**src/rtl/deserializer_if.sv**
```systemverilog
// ---------------------------------------------------------------------------
// deserializer_if
//   Bundles the serial input and parallel output signals of the deserializer.
//   Signal names match the deserializer port names.
//
//   Signals:
//     ser_data_i        serial data bit, MSB of the word first
//     ser_data_val_i    qualifies ser_data_i, one bit per high cycle
//     deser_data_o      assembled, left-aligned word
//     deser_data_mod_o  number of valid bits in deser_data_o (0 = all valid)
//     deser_data_val_o  one-cycle pulse qualifying deser_data_o/_mod_o
//     busy_o            high while a burst is partially collected
//
//   Modports:
//     master  serial source side (drives serial input, observes outputs)
//     slave   deserializer side
// ---------------------------------------------------------------------------
interface deserializer_if #(
  parameter int unsigned DATA_BUS_WIDTH = 16,
  parameter int unsigned DATA_MOD_WIDTH = 4
);

  logic                      ser_data_i;
  logic                      ser_data_val_i;
  logic [DATA_BUS_WIDTH-1:0] deser_data_o;
  logic [DATA_MOD_WIDTH-1:0] deser_data_mod_o;
  logic                      deser_data_val_o;
  logic                      busy_o;

  modport master (
    output ser_data_i,
    output ser_data_val_i,
    input  deser_data_o,
    input  deser_data_mod_o,
    input  deser_data_val_o,
    input  busy_o
  );

  modport slave (
    input  ser_data_i,
    input  ser_data_val_i,
    output deser_data_o,
    output deser_data_mod_o,
    output deser_data_val_o,
    output busy_o
  );

endinterface

```
**src/rtl/deserializer.sv**
```systemverilog
// ---------------------------------------------------------------------------
// deserializer
//   Collects an MSB-first serial bit stream into left-aligned parallel words.
//   A burst is a run of consecutive cycles with ser_data_val_i high, capped at
//   DATA_BUS_WIDTH bits. A full burst is emitted with mod 0; a burst that ends
//   early with at least 3 bits is emitted with mod = bit count; shorter bursts
//   are dropped. Output pulses one cycle after the last accepted bit (full
//   word) or after the terminating low-valid cycle (partial word).
//
//   Ports:
//     clk_i   single clock, rising edge
//     srst_i  synchronous active-high reset
//     bus     deserializer_if.slave (serial input, parallel output, busy)
// ---------------------------------------------------------------------------
module deserializer #(
  parameter int unsigned DATA_BUS_WIDTH = 16,
  parameter int unsigned DATA_MOD_WIDTH = 4
) (
  input  logic           clk_i,
  input  logic           srst_i,
  deserializer_if.slave  bus
);

  if (DATA_BUS_WIDTH != 2**DATA_MOD_WIDTH) begin : g_param_check
    $error("deserializer: DATA_BUS_WIDTH must equal 2**DATA_MOD_WIDTH");
  end

  typedef enum logic {
    IDLE_S,
    RECV_S
  } state_t;

  localparam logic [DATA_MOD_WIDTH:0] CNT_LAST = (DATA_MOD_WIDTH+1)'(DATA_BUS_WIDTH - 1);
  localparam logic [DATA_MOD_WIDTH:0] CNT_MIN  = (DATA_MOD_WIDTH+1)'(3);

  state_t                    state;
  logic [DATA_MOD_WIDTH:0]   bit_cnt;
  logic [DATA_BUS_WIDTH-1:0] shift_reg;
  logic [DATA_BUS_WIDTH-1:0] word_next;
  logic [DATA_MOD_WIDTH-1:0] bit_idx;

  logic [DATA_BUS_WIDTH-1:0] data_q;
  logic [DATA_MOD_WIDTH-1:0] mod_q;
  logic                      val_q;

  // Bit k (1-based) lands at index W-k; with W a power of two, W-1-cnt is
  // simply the bitwise inverse of the low count bits.
  assign bit_idx = ~bit_cnt[DATA_MOD_WIDTH-1:0];

  // The word as it would look with the current serial bit inserted. A new
  // burst starts from zero so unused low bits of a partial word read as 0.
  always_comb begin
    // NOTE: full default first so every path assigns word_next -- no latch.
    word_next          = (state == RECV_S) ? shift_reg : '0;
    word_next[bit_idx] = bus.ser_data_i;
  end

  // NOTE: the assembly register carries no reset; every burst rebuilds it
  // from zero on its first bit, so its contents before that never matter.
  always_ff @(posedge clk_i) begin
    if (bus.ser_data_val_i) begin
      shift_reg <= word_next;
    end
  end

  // NOTE: non-blocking assignments throughout, so every register samples the
  // pre-edge value of every other register regardless of statement order.
  always_ff @(posedge clk_i) begin
    if (srst_i) begin
      state   <= IDLE_S;
      bit_cnt <= '0;
      data_q  <= '0;
      mod_q   <= '0;
      val_q   <= 1'b0;
    end else begin
      val_q <= 1'b0;
      case (state)
        IDLE_S: begin
          if (bus.ser_data_val_i) begin
            bit_cnt <= (DATA_MOD_WIDTH+1)'(1);
            state   <= RECV_S;
          end
        end
        RECV_S: begin
          if (bus.ser_data_val_i) begin
            if (bit_cnt == CNT_LAST) begin
              // Full word: emit now and drop back to IDLE_S so a still-high
              // valid next cycle starts the next word without a gap.
              data_q  <= word_next;
              mod_q   <= '0;
              val_q   <= 1'b1;
              bit_cnt <= '0;
              state   <= IDLE_S;
            end else begin
              bit_cnt <= bit_cnt + 1'b1;
            end
          end else begin
            // Burst ended early; runs shorter than 3 bits are discarded.
            if (bit_cnt >= CNT_MIN) begin
              data_q <= shift_reg;
              mod_q  <= bit_cnt[DATA_MOD_WIDTH-1:0];
              val_q  <= 1'b1;
            end
            bit_cnt <= '0;
            state   <= IDLE_S;
          end
        end
        default: begin
          bit_cnt <= '0;
          state   <= IDLE_S;
        end
      endcase
    end
  end

  assign bus.deser_data_o     = data_q;
  assign bus.deser_data_mod_o = mod_q;
  assign bus.deser_data_val_o = val_q;
  assign bus.busy_o           = (bit_cnt != '0);

endmodule

```
**src/flat_wrapper.sv**
```systemverilog
// flat-port wrapper written by rule: the top's interface ports become plain ports
module deserializer_flat 
#(
  parameter int unsigned DATA_BUS_WIDTH = 16,
  parameter int unsigned DATA_MOD_WIDTH = 4
)
  (clk_i, srst_i, bus_ser_data_i, bus_ser_data_val_i, bus_deser_data_o, bus_deser_data_mod_o, bus_deser_data_val_o, bus_busy_o);
  deserializer_if #(.DATA_BUS_WIDTH(DATA_BUS_WIDTH), .DATA_MOD_WIDTH(DATA_MOD_WIDTH)) bus_i ();
  input  logic clk_i;
  input  logic srst_i;
  input wire logic [$bits(bus_i.ser_data_i)-1:0] bus_ser_data_i;
  input wire logic [$bits(bus_i.ser_data_val_i)-1:0] bus_ser_data_val_i;
  output wire logic [$bits(bus_i.deser_data_o)-1:0] bus_deser_data_o;
  output wire logic [$bits(bus_i.deser_data_mod_o)-1:0] bus_deser_data_mod_o;
  output wire logic [$bits(bus_i.deser_data_val_o)-1:0] bus_deser_data_val_o;
  output wire logic [$bits(bus_i.busy_o)-1:0] bus_busy_o;
  assign bus_i.ser_data_i = bus_ser_data_i;
  assign bus_i.ser_data_val_i = bus_ser_data_val_i;
  assign bus_deser_data_o = bus_i.deser_data_o;
  assign bus_deser_data_mod_o = bus_i.deser_data_mod_o;
  assign bus_deser_data_val_o = bus_i.deser_data_val_o;
  assign bus_busy_o = bus_i.busy_o;
  deserializer #(.DATA_BUS_WIDTH(DATA_BUS_WIDTH), .DATA_MOD_WIDTH(DATA_MOD_WIDTH)) u_core (.clk_i(clk_i), .srst_i(srst_i), .bus(bus_i));
endmodule
```
**config.mk**
```make
export PLATFORM = asap7
export DESIGN_NAME = deserializer_flat
export DESIGN_NICKNAME = d
export VERILOG_FILES = /design/src/rtl/deserializer_if.sv /design/src/rtl/deserializer.sv /design/src/flat_wrapper.sv
export SDC_FILE = /design/constraint.sdc
export NUM_CORES = 1
export LEC_CHECK = 0
export BUFFER_PORTS_ARGS = -buffer_cell BUFx4_ASAP7_75t_R
export CORE_MARGIN = 2
export CORE_UTILIZATION = 31
export CORNER = TC
export CTS_BUF_LIST = BUFx4_ASAP7_75t_R BUFx8_ASAP7_75t_R
export DETAILED_ROUTE_END_ITERATION = 7
export PLACE_DENSITY = 0.46
export SKIP_LAST_GASP = 1
export SYNTH_ARGS = -nofsm -noshare
export SYNTH_HDL_FRONTEND = slang
export SYNTH_SLANG_ARGS = --single-unit
```
**constraint.sdc**
```tcl
# times in ps, capacitances in fF
create_clock -name clk_i -period 605 [get_ports clk_i]
set_input_delay 30.25 -clock clk_i [delete_from_list [all_inputs] [get_ports clk_i]]
set_output_delay 30.25 -clock clk_i [all_outputs]
set_load 5 [all_outputs]
```
# Yosys cells after proc, flatten, opt, wreduce, memory -nomap -nowiden
# Index checks and enable logic that the tools add are counted.
[word_totals] ff_bits=43 in_bits=4 output_inout_bits=22 elab_cells=41
[classes] addsub=1 order_cmp=3 eq_ne=3 muxes=21 bitwise_logic=2 n_reduce_logical=5
[ops] operator="2-to-1 mux 16 bit" count=4
[ops] operator="bitwise mux 16 bit" count=1
[ops] operator="2-to-1 mux 5 bit" count=3
[ops] operator="2-to-1 mux 4 bit" count=3
[ops] operator="one-hot mux 5 bit (2 select lines)" count=1
[ops] operator="2-to-1 mux 1 bit" count=7
[ops] operator="adder 5 x 1 -> 5 bit, second input constant" count=1
[ops] operator="== test 5 x 4 -> 1 bit, second input constant" count=1
[ops] operator="greater-or-equal comparator 5 x 2 -> 1 bit, second input constant" count=1
[ops] operator="< comparator 4 x 5 -> 1 bit, second input constant" count=1
[ops] operator="nonzero test 5 bit" count=1
[ops] operator="demux 1 bit (select 4 bit)" count=1
[ops] operator="greater-or-equal comparator 4 x 1 -> 1 bit, second input constant" count=1
[ops] operator="NOT 4 bit" count=1
[ops] operator="AND reduction 3 bit" count=1
[ops] operator="!= test 2 x 1 -> 1 bit, second input constant" count=1
[ops] operator="!= test 2 bit, second input constant" count=1
[ops] operator="one-hot mux 1 bit (2 select lines)" count=1
[ops] operator="nonzero test 2 bit" count=1
[ops] operator="OR reduction 2 bit" count=1
[ops] operator="logical AND 1 bit" count=1
[ops] operator="NOT 1 bit" count=1

# Longest topological paths before layout
# Gate-level depths: netlist of run 1.
[logic_depth] ltp_word=8 depth_mapped=7 depth_no_buf=4

# Least setup slack after synthesis of run 1
# Ideal clock, no wire load.
[synth_timing] kind="flip-flop to flip-flop" start="reg u_core.bit_cnt[3]" end="reg u_core.data_q[10] (netlist: u_core.bus.deser_data_o[10])" arrival_ps=241.4 required_ps=584.9 slack_ps=343.5 stages_incl_launch_ff=8 n_path_buf=3 synth_period_minus_slack_ps=261.5 path_cell_list="DFFHQNx1 -> BUFx6f -> OR4x1 -> OA21x2 -> BUFx6f -> BUFx3 -> OAI21x1 -> OA211x2"
[synth_between] elab_chain_cells=8 word_cells_on_any_way=14 classes_between="order compare (3); eq/ne (2); mux (5); bitwise (1); reduce/logical (3)"
[synth_rtl] element="start, declared" line="deserializer.sv:37" text="logic [DATA_MOD_WIDTH:0] bit_cnt;"
[synth_rtl] element="start signal, assigned" line="deserializer.sv:80" text="bit_cnt <= (DATA_MOD_WIDTH+1)'(1);"
[synth_rtl] element="start signal, assigned" line="deserializer.sv:95" text="bit_cnt <= bit_cnt + 1'b1;"
[synth_rtl] element="NOT 4 bit" line="deserializer.sv:48" text="assign bit_idx = ~bit_cnt[DATA_MOD_WIDTH-1:0];"
[synth_rtl] element="< comparator 4 x 5 -> 1 bit (implied by the code) or greater-or-equal comparator 4 x 1 -> 1 bit (tied branches)" line="deserializer.sv:55" text="word_next[bit_idx] = bus.ser_data_i;"
[synth_rtl] element="logical AND 1 bit (implied by the code)" line="deserializer.sv:55"
[synth_rtl] element="2-to-1 mux 1 bit (implied by the code)" line="deserializer.sv:55"
[synth_rtl] element="demux 1 bit (select 4 bit)" line="deserializer.sv:55"
[synth_rtl] element="bitwise mux 16 bit" line="deserializer.sv:55"
[synth_rtl] element="2-to-1 mux 16 bit" line="deserializer.sv:86" text="if (bit_cnt == CNT_LAST) begin"
[synth_rtl] element="2-to-1 mux 16 bit" line="deserializer.sv:85" text="if (bus.ser_data_val_i) begin"
[synth_rtl] element="end signal, assigned" line="deserializer.sv:89" text="data_q <= word_next;"
[synth_rtl] element="end signal, assigned" line="deserializer.sv:100" text="data_q <= shift_reg;"
[synth_rtl] element="end, declared" line="deserializer.sv:42" text="logic [DATA_BUS_WIDTH-1:0] data_q;"
# Parallel ways exist; a longest one is shown, timed or not. The select of a mux whose other input is x is not followed.
# A chain may end at the register's enable or synchronous reset.

# Final worst setup path of run 1
[layout_timing] start="reg u_core.bit_cnt[2]" end="reg u_core.data_q[13] (netlist: u_core.bus.deser_data_o[13])"
# Same word-level chain as after synthesis.

==> impl_metrics.ini, run 1 <==
[status]
status = finished, final reports clean

[pwr]
p_comb_share_pct = 11.4
powerDensity_nw_per_um2 = 4434
p_leak_nw = 32.18
vdd_drop_max_mv = 1.115
power_frac_clock_pct = 30.9
p_seq_share_pct = 57.7
p_sw_share_pct = 25.92
p_sw_mw = 0.03989
p_int_mw = 0.1140

[yosys]
yosys_warnings = 1
synth.distinct_cells = 26
ys_ff_latch = 43
synth_nets = 246
synthArstFlopShare_pct = 0
syn_avg_cell_area_sq_um = 0.1297
synth_ff_type = DFFHQNx1
synth_area_sq_um = 31.38
ys_seq_area_share_pct = 39.96
synth_cells = 242

[critical_path]
crit_arrival_ps = 388
required_ps = 657
critical_path_class = reg2reg
reg2reg_depth = 4
r2r_slack_ps = 270
r2r-start = u_core.bit_cnt[2]$_SDFFE_PP0P_
cp-end-kind = flop
slowest_stage = DFFHQNx1
start_kind = flop
critPathMaxStageDelay_ps = 108
timing.rr.end = u_core.bus.deser_data_o[13]$_SDFFE_PP0P_
critical_path.cell_chain = OR4x1 > OA21x2 > OR2x2 > OA211x2
cp_max_fo = 20

[global_route]
grt_use_m4_pct = 1.722
m2_usage_pct = 9.133
track_usage_pct = 3.934
grtUsagem3_pct = 7.335
grt_pass1_vias = 1939
grt_start_max_net_pins = 38
busiest_layer = M2
grt_pass1_wl_um = 1002
overflow = 0

[placement]
gp_congestion = 0.5216
port-buffer-count = 25
dp_hpwl_um = 435.7

[final_layout]
layout.area.seq_sq_um = 12.54
antenna-diode-count = 0
drive_gt1_share_pct = 28.00
filler_cell_count = 487
nNetsFinal = 254
area_delta_synth_final_pct = 10.64
multi_input_area_sq_um = 15.21

[timing]
rsz0062_at_grt = no
whs_ps = 2.387
fin_setup_tns_ps = 0
setup-violations-final = 0
period_share_pct = 55.45
fmax_mhz = 2981
worst_slew_margin_rel_pct = 48.78
hold_viol = 0
finClkSkew_ps = 3.315
period_minus_slack_ps = 335.5
tightest_slew_ps = 163.9
slew_viol_final = 0

[detailed_routing]
drt_drc_violations_left = 0
drt-total-wl_um = 631
viasPerCell = 6.519
drtIter0Drc = 92
dr.pass1.iters = 3
vias = 2099
post_drt_wl_per_cell_um = 1.960
ant_nets = 0

[clocking]
clock_sinks = 43
post_cts_hold_buffer_count = 0
cts_buffers = 5
cts_tree = done
postCtsSetupBuffers = 0
clock_path_buffers = 2
path_clk_slew_ps = 24
root_buffer = BUFx4
cts-resized-gates = 0
clk_latency_ps = 56
cts-htree-levels = 2

[worst_hold_path]
hold_depth = 2
hp-start = srst_i
worstHoldPathType = in2reg
hold-path-endpoint = u_core.bus.deser_data_o[11]$_SDFFE_PP0P_

[floorplanning]
rows = 36
die_y_um = 14.06
core_area_sq_um = 97.10
die_w_um = 14.06
io_pins = 26
die_area_sq_um = 197.7
initial_core_util_pct = 32.31

[run]
drv_cap = 0
## worst max-delay path: cells and delay by family (launching register included)
| kind | cells | cell delay, ps |
|---|---|---|
| compound gates | 2 | 99 |
| flops | 1 | 108 |
| simple gates | 2 | 117 |
## cell usage after synthesis (2+ instances only)
cell / count / share of area [%]
DFFHQNx1: 43 / 40
INVx1: 36 / 5.0
OAI21x1: 21 / 7.8
AO21x1: 18 / 5.0
BUFx2: 15 / 3.5
OA211x2: 12 / 4.5
AND4x1: 11 / 3.6
OA21x2: 10 / 3.3
OR5x1: 8 / 3.0
OR3x1: 7 / 2.0
AOI211x1: 6 / 3.3
BUFx3: 6 / 1.7
NAND2x1: 6 / 1.7
OR2x2: 6 / 1.7
OR4x1: 6 / 2.0
AND2x2: 5 / 1.4
AND5x1: 4 / 1.5
AOI21x1: 4 / 1.5
OAI22x1: 4 / 1.9
AND3x1: 3 / 0.84
BUFx6f: 3 / 1.4
NOR2x1: 3 / 0.84
OA22x2: 2 / 0.93
## final cells by class
class	count	area share [%]
Clock inverter	1	0.1680
Multi-Input combinational cell	139	43.80
Tap cell	72	6.048
Clock buffer	6	1.974
Timing Repair Buffer	25	7.350
Inverter	36	4.536
Sequential cell	43	36.12
## routing by layer
layer | up-vias | wire (um)
M1 | 865 | -
M6 | 0 | 0
M4 | 20 | 50
M2 | 1131 | 274
M7 | - | 0
M3 | 83 | 292
M5 | 0 | 14
## power by group through the flow
stage	Combinational, mW	Sequential [mW]	Clock, mW
2_1_floorplan	0.0168	0.0908	0
3_3_place_gp	0.0179	0.0924	0
3_5_place_dp	0.0178	0.0924	0
4_1_cts	0.0179	0.0888	0.0486
5_1_grt	0.0186	0.0890	0.0515
6_report	0.0176	0.0888	0.0475
## worst max path at each step
stage | from | endpoint | slack [ps] | cells after the start
3_3_place_gp | u_core.bit_cnt[0]$_SDFFE_PP0P_ | u_core.bus.deser_data_o[10]$_SDFFE_PP0P_ | 272 | 4
4_1_cts | u_core.bit_cnt[2]$_SDFFE_PP0P_ | u_core.bus.deser_data_o[13]$_SDFFE_PP0P_ | 271 | 4
3_5_place_dp | u_core.bit_cnt[0]$_SDFFE_PP0P_ | u_core.bus.deser_data_o[12]$_SDFFE_PP0P_ | 271 | 4
2_1_floorplan | u_core.bit_cnt[3]$_SDFFE_PP0P_ | u_core.bus.deser_data_o[10]$_SDFFE_PP0P_ | 344 | 7
5_1_grt | u_core.bit_cnt[0]$_SDFFE_PP0P_ | u_core.bus.deser_data_o[13]$_SDFFE_PP0P_ | 259 | 4
6_report | u_core.bit_cnt[2]$_SDFFE_PP0P_ | u_core.bus.deser_data_o[13]$_SDFFE_PP0P_ | 270 | 4
## layout by cell type (no fill, tap or decap)
cell      netlist  final
DFFHQNx1       43     43
INVx1          36     36
BUFx4           0     30
OAI21x1        21     21
AO21x1         18     18
OA211x2        12     12
AND4x1         11     11
OA21x2         10     10
OR5x1           8      8
OR3x1           7      7
NAND2x1         6      6
OR4x1           6      6
OR2x2           6      6
AOI211x1        6      6
AND2x2          5      5
AOI21x1         4      4
AND5x1          4      4
OAI22x1         4      4
NOR2x1          3      3
AND3x1          3      3
OA22x2          2      2
AO31x2          1      1
NOR2x2          1      1
AO211x2         1      1
BUFx8           0      1
INVx2           0      1
## logic make-up (layout without fill, tap and decap cells)
group           after synthesis  after routing  synth area share (%)
compound gates               79             79                 29.65
buf+inv                      60             68                 11.57
flops                        43             43                 39.96
simple gates                 60             60                 18.82
## through the flow
step           util (%)  area, sq um  instances  total power [mW]  setup WS [ps]
6_report          35.75        34.72        322            0.1539          269.5
5_1_grt           35.75        34.72        322            0.1591          259.2
4_1_cts           35.75        34.72        322            0.1553          271.0
3_5_place_dp      34.99        33.97        315            0.1102          270.7
3_3_place_gp      34.99        33.97        315            0.1103          272.3
2_1_floorplan         -        31.38        242            0.1075          343.5
No activity file was read; power rests on OpenSTA's default activity.
==> run 2, diff against run 1 <==
--- a/config.mk
+++ b/config.mk
@@ -11,7 +11,7 @@
 export CORNER = TC
 export CTS_BUF_LIST = BUFx4_ASAP7_75t_R BUFx8_ASAP7_75t_R
 export DETAILED_ROUTE_END_ITERATION = 7
-export PLACE_DENSITY = 0.46
+export PLACE_DENSITY = 0.47
 export SKIP_LAST_GASP = 1
 export SYNTH_ARGS = -nofsm -noshare
 export SYNTH_HDL_FRONTEND = slang
==> constraint.sdc (replaced) <==
# times in ps, capacitances in fF
create_clock -name clk_i -period 270 [get_ports clk_i]
set_input_delay 13.5 -clock clk_i [delete_from_list [all_inputs] [get_ports clk_i]]
set_output_delay 13.5 -clock clk_i [all_outputs]
set_load 5 [all_outputs]
==> run 2 against run 1 <==
Compared with the run above:
- worst setup slack lost 260 ps
- hold slack gained 9.4 ps
- clock-buffer cell count grew 2
- register-to-register slack lost 260 ps
- non-clock buffer count grew 20
- power grew 140%
- critical path depth is the same
- via count grew 5.9%
- sequential power grew 120%
- critical endpoint is now bus_busy_o
- die area is the same
- clock power grew to 2.6 times the previous value
- highest routed layer unchanged
==> impl_metrics.ini, run 2 (synthesis gave the netlist of run 1 again) <==
[critical_path]
critPathMaxStageDelay_ps = 74
path_depth = 4
cp-end-kind = primary output
critical_path.cell_chain = BUFx3 > AND4x1 > NAND2x1 > BUFx4
reg2reg_depth = 5
critPathTopFamily = flip-flops
startpoint = u_core.bit_cnt[2]$_SDFFE_PP0P_
critical_path_class = reg2out
r2r-start = u_core.bit_cnt[2]$_SDFFE_PP0P_
slowest_stage = DFFHQNx1
required_ps = 257
r2r_slack_ps = 13
cp_max_fo = 7
crit_arrival_ps = 249
path_buf_inv = 2
start_kind = flop

[final_layout]
nNetsFinal = 274
layout_common_cells = DFFHQNx1 (43), INVx1 (36), BUFx4 (31)
filler_cell_count = 499
drive_gt1_share_pct = 33.58
antenna-diode-count = 0
final_core_util_pct = 37.79
fin_cells = 343
final_common_cell = DFFHQNx1
area_delta_synth_final_pct = 16.96

[global_route]
grt_pass1_wl_um = 1092
grt_start_max_net_pins = 23
track_usage_pct = 4.275
grt_pass1_vias = 2050
grt_use_m4_pct = 1.762
overflow = 0
busiest_layer = M2
grtUsagem3_pct = 8.158
m2_usage_pct = 9.982

[timing]
finClkSkew_ps = 4.266
period_minus_slack_ps = 262.6
rsz0062_at_grt = no
tightest_slew_ps = 89.85
worst_slew_margin_rel_pct = 71.92
fmax_mhz = 3808
slew_viol_final = 0
setup-violations-final = 0
hold_viol = 0
period_share_pct = 97.27
fin_setup_tns_ps = 0

[clocking]
clk_latency_ps = 58
cts-htree-levels = 2
clock_sinks = 43
path_clk_slew_ps = 27
cts-resized-gates = 0
cts_tree = done
clock_path_buffers = 2
cts_buffers = 5
root_buffer = BUFx4

[detailed_routing]
drt-total-wl_um = 680
drt_drc_violations_left = 0
viasPerCell = 6.478
post_drt_wl_per_cell_um = 1.983
drtIter0Drc = 44
ant_nets = 0
dr.pass1.iters = 4
vias = 2222

[worst_hold_path]
hold_depth = 4
hp-start = srst_i
worstHoldPathType = in2reg

[pwr]
p_leak_nw = 35.65
powerDensity_nw_per_um2 = 10030
vdd_drop_max_mv = 2.450
power.total_mw = 0.3681

[floorplanning]
rows = 36
die_w_um = 14.06
die_area_sq_um = 197.7
core_area_sq_um = 97.10
io_pins = 26
initial_core_util_pct = 32.31
die_y_um = 14.06

[placement]
gp_congestion = 0.5436
port-buffer-count = 25
dp_hpwl_um = 489.1
dp_cells = 331

[status]
status = finished, final reports clean

[run]
drv_cap = 0
run 2: cell count changes in the layout (fill, tap and decap cells not counted), sizes merged:
cell,previous run,this run
INV,37,36
BUF,31,53
run 2: per-stage QoR:
stage | area [sq um] | setup slack, ps | hold WS (ps)
detailed placement | 35.43 | 11.95 | 49.29
floorplan | 31.38 | 8.535 | 25.90
CTS | 36.61 | 7.390 | 11.33
finish | 36.70 | 7.379 | 11.76
global route | 36.70 | 0.4660 | 11.12
global placement | 35.43 | 10.44 | 49.42
run 2: cell type report:
| class | count | area [sq um] | share of cell area [%] |
|---|---|---|---|
| timing repair buffer | 45 | 4.316 | 11.76 |
| multi-input combinational | 139 | 15.21 | 41.44 |
| tap | 72 | 2.100 | 5.721 |
| clock buffer | 8 | 0.9623 | 2.622 |
| inverter | 36 | 1.575 | 4.291 |
| sequential | 43 | 12.54 | 34.17 |
run 2: final timing paths:
path | endpoint
max reg2reg | u_core.bus.deser_data_o[9]$_SDFFE_PP0P_
min | u_core.bus.deser_data_o[0]$_SDFFE_PP0P_
min reg2reg | u_core.shift_reg[15]$_DFFE_PP_
max | bus_busy_o
run 2: timing repair:
action	4_1_cts	5_1_grt
setup buffers	0	1
hold endpoints to repair	9	0
hold buffers	3	0
endpoints found under the setup margin	0	1
run 2: worst reg2reg max path: cells and delay by family, from the launching register on:
kind | cells | stage delay (ps)
compound gates | 3 | 88
buf+inv | 1 | 34
flops | 1 | 73
simple gates | 1 | 49
run 2: power breakdown:
group / switching [mW] / total [mW] / internal, mW
clock: 0.0606 / 0.125 / 0.0648
sequential: 0.00284 / 0.196 / 0.193
combinational: 0.0282 / 0.0469 / 0.0186
run 2: routing by layer:
| layer | routed length (um) | vias to the layer above |
|---|---|---|
| M1 | - | 906 |
| M2 | 295 | 1199 |
| M3 | 320 | 95 |
| M4 | 48 | 22 |
| M5 | 15 | 0 |
| M6 | 0 | 0 |
| M7 | 0 | - |
==> run 3, diff against run 2 <==
--- a/config.mk
+++ b/config.mk
@@ -6,6 +6,7 @@
 export NUM_CORES = 1
 export LEC_CHECK = 0
 export BUFFER_PORTS_ARGS = -buffer_cell BUFx4_ASAP7_75t_R
+export CORE_ASPECT_RATIO = 0.8
 export CORE_MARGIN = 2
 export CORE_UTILIZATION = 31
 export CORNER = TC
==> run 3 against run 2 <==
Compared with the run above:
- hold slack worse by 11 ps
- core utilization hardly changed
- register-to-register slack hardly changed
- cell area is 0.64% lower
- critical endpoint is now u_core.bus.deser_data_o[12]$_SDFFE_PP0P_
==> impl_metrics.ini, run 3 (synthesis gave the netlist of run 1 again) <==
[status]
status = finished, final reports clean

[clocking]
clock_path_buffers = 2
clock_sinks = 43
path_clk_slew_ps = 24
cts-htree-levels = 2
cts_tree = done
root_buffer = BUFx4
cts_buffers = 5
clk_latency_ps = 56

[critical_path]
startpoint = u_core.bit_cnt[3]$_SDFFE_PP0P_
cp_max_fo = 11
start_kind = flop
reg2reg_depth = 4
crit_end = u_core.bus.deser_data_o[12]$_SDFFE_PP0P_
crit_arrival_ps = 310
critPathMaxStageDelay_ps = 72
timing.rr.end = u_core.bus.deser_data_o[12]$_SDFFE_PP0P_
slowest_stage = DFFHQNx1
critical_path.cell_chain = OR4x1 > OA21x2 > OR2x2 > OA211x2
r2r_slack_ps = 12
r2r-start = u_core.bit_cnt[3]$_SDFFE_PP0P_
cp-end-kind = flop
required_ps = 322
critical_path_class = reg2reg

[detailed_routing]
dr.pass1.iters = 2
vias = 2270
ant_nets = 0
drt-total-wl_um = 683
drt_drc_violations_left = 0
drtIter0Drc = 61
viasPerCell = 6.796
post_drt_wl_per_cell_um = 2.045

[global_route]
grtUsagem3_pct = 7.159
grt_use_m4_pct = 1.842
grt_start_max_net_pins = 21
grt_pass1_vias = 2092
busiest_layer = M2
m2_usage_pct = 11.09
overflow = 0
track_usage_pct = 4.258
grt_pass1_wl_um = 1090

[floorplanning]
initial_core_util_pct = 32.49
core_area_sq_um = 96.58
die_y_um = 13.00
rows = 32
die_area_sq_um = 198.2
die_w_um = 15.25
io_pins = 26

[timing]
hold_viol = 0
rsz0062_at_grt = no
slew_viol_final = 0
whs_ps = 1.133
fmax_mhz = 3875
period_minus_slack_ps = 258.1
setup-violations-final = 0
tightest_slew_ps = 89.30
layout_setup_ws_ps = 11.92
fin_setup_tns_ps = 0
worst_slew_margin_rel_pct = 72.09
period_share_pct = 95.58
finClkSkew_ps = 2.872

[final_layout]
fin_cells = 334
drive_gt1_share_pct = 33.33
antenna-diode-count = 0
final_core_util_pct = 37.76
area_delta_synth_final_pct = 16.22
nNetsFinal = 273
final_common_cell = DFFHQNx1
layout_common_cells = DFFHQNx1 (43), INVx1 (36), BUFx4 (31)

[worst_hold_path]
hp-start = srst_i
worstHoldPathType = in2reg

[pwr]
p_leak_nw = 35.77
vdd_drop_max_mv = 3.752
powerDensity_nw_per_um2 = 10090

[placement]
gp_congestion = 0.5352
dp_cells = 322
dp_hpwl_um = 479.2
port-buffer-count = 25
dp_slack_ps = 16.23

[run]
drv_cap = 0
-- run 3: cell count changes in the layout (fill, tap and decap cells not counted), sizes merged --
cell,delta
BUF,-1
-- run 3: metal layers --
layer  wire (um)  share of wire (%)
M5            10                1.5
M4            56                8.2
M7             0                  0
M3           282                 41
M2           333                 49
M6             0                  0
-- run 3: area by class of cell --
class | count | area, sq um
Inverter | 36 | 1.575
Multi-Input combinational cell | 139 | 15.21
Clock buffer | 8 | 0.9623
Fill cell | 479 | 60.11
Sequential cell | 43 | 12.54
Timing Repair Buffer | 44 | 4.316
Tap cell | 64 | 1.866
-- run 3: where the power goes --
group          internal [mW]  total [mW]  switching [mW]
sequential             0.193       0.196         0.00290
clock                 0.0648       0.125          0.0604
combinational         0.0185      0.0469          0.0283
-- run 3: worst min-delay path by stage --
stage | to | slack, ps | cells after the start
floorplan | u_core.bus.deser_data_mod_o[3]$_SDFFE_PP0P_ | 26 | 2
global placement | u_core.bit_cnt[1]$_SDFFE_PP0P_ | 49 | 2
detailed placement | u_core.bit_cnt[1]$_SDFFE_PP0P_ | 49 | 2
CTS | u_core.bit_cnt[3]$_SDFFE_PP0P_ | 0.04 | 3
global route | u_core.bit_cnt[3]$_SDFFE_PP0P_ | 3 | 3
finish | u_core.bit_cnt[3]$_SDFFE_PP0P_ | 1 | 3
-- run 3: critical path, delay by kind of cell, from the launching register on --
family	cells	cell delay (ps)
AND/OR/NAND/NOR	2	96
AO/OA/AOI/OAI	2	83
flip-flops	1	72
-- run 3: per-stage QoR --
step           power [mW]  area, sq um
4_1_cts            0.3713        36.35
5_1_grt            0.3775        36.46
3_5_place_dp       0.2507        35.17
2_1_floorplan      0.2409        31.38
6_report           0.3680        36.46
3_3_place_gp       0.2509        35.17
-- run 3: what timing repair did --
item	in CTS	in global routing
gates resized for setup	0	1
setup buffers	0	1
endpoints found under the setup margin	0	1
endpoints found under the hold margin	10	0
hold buffers	3	0
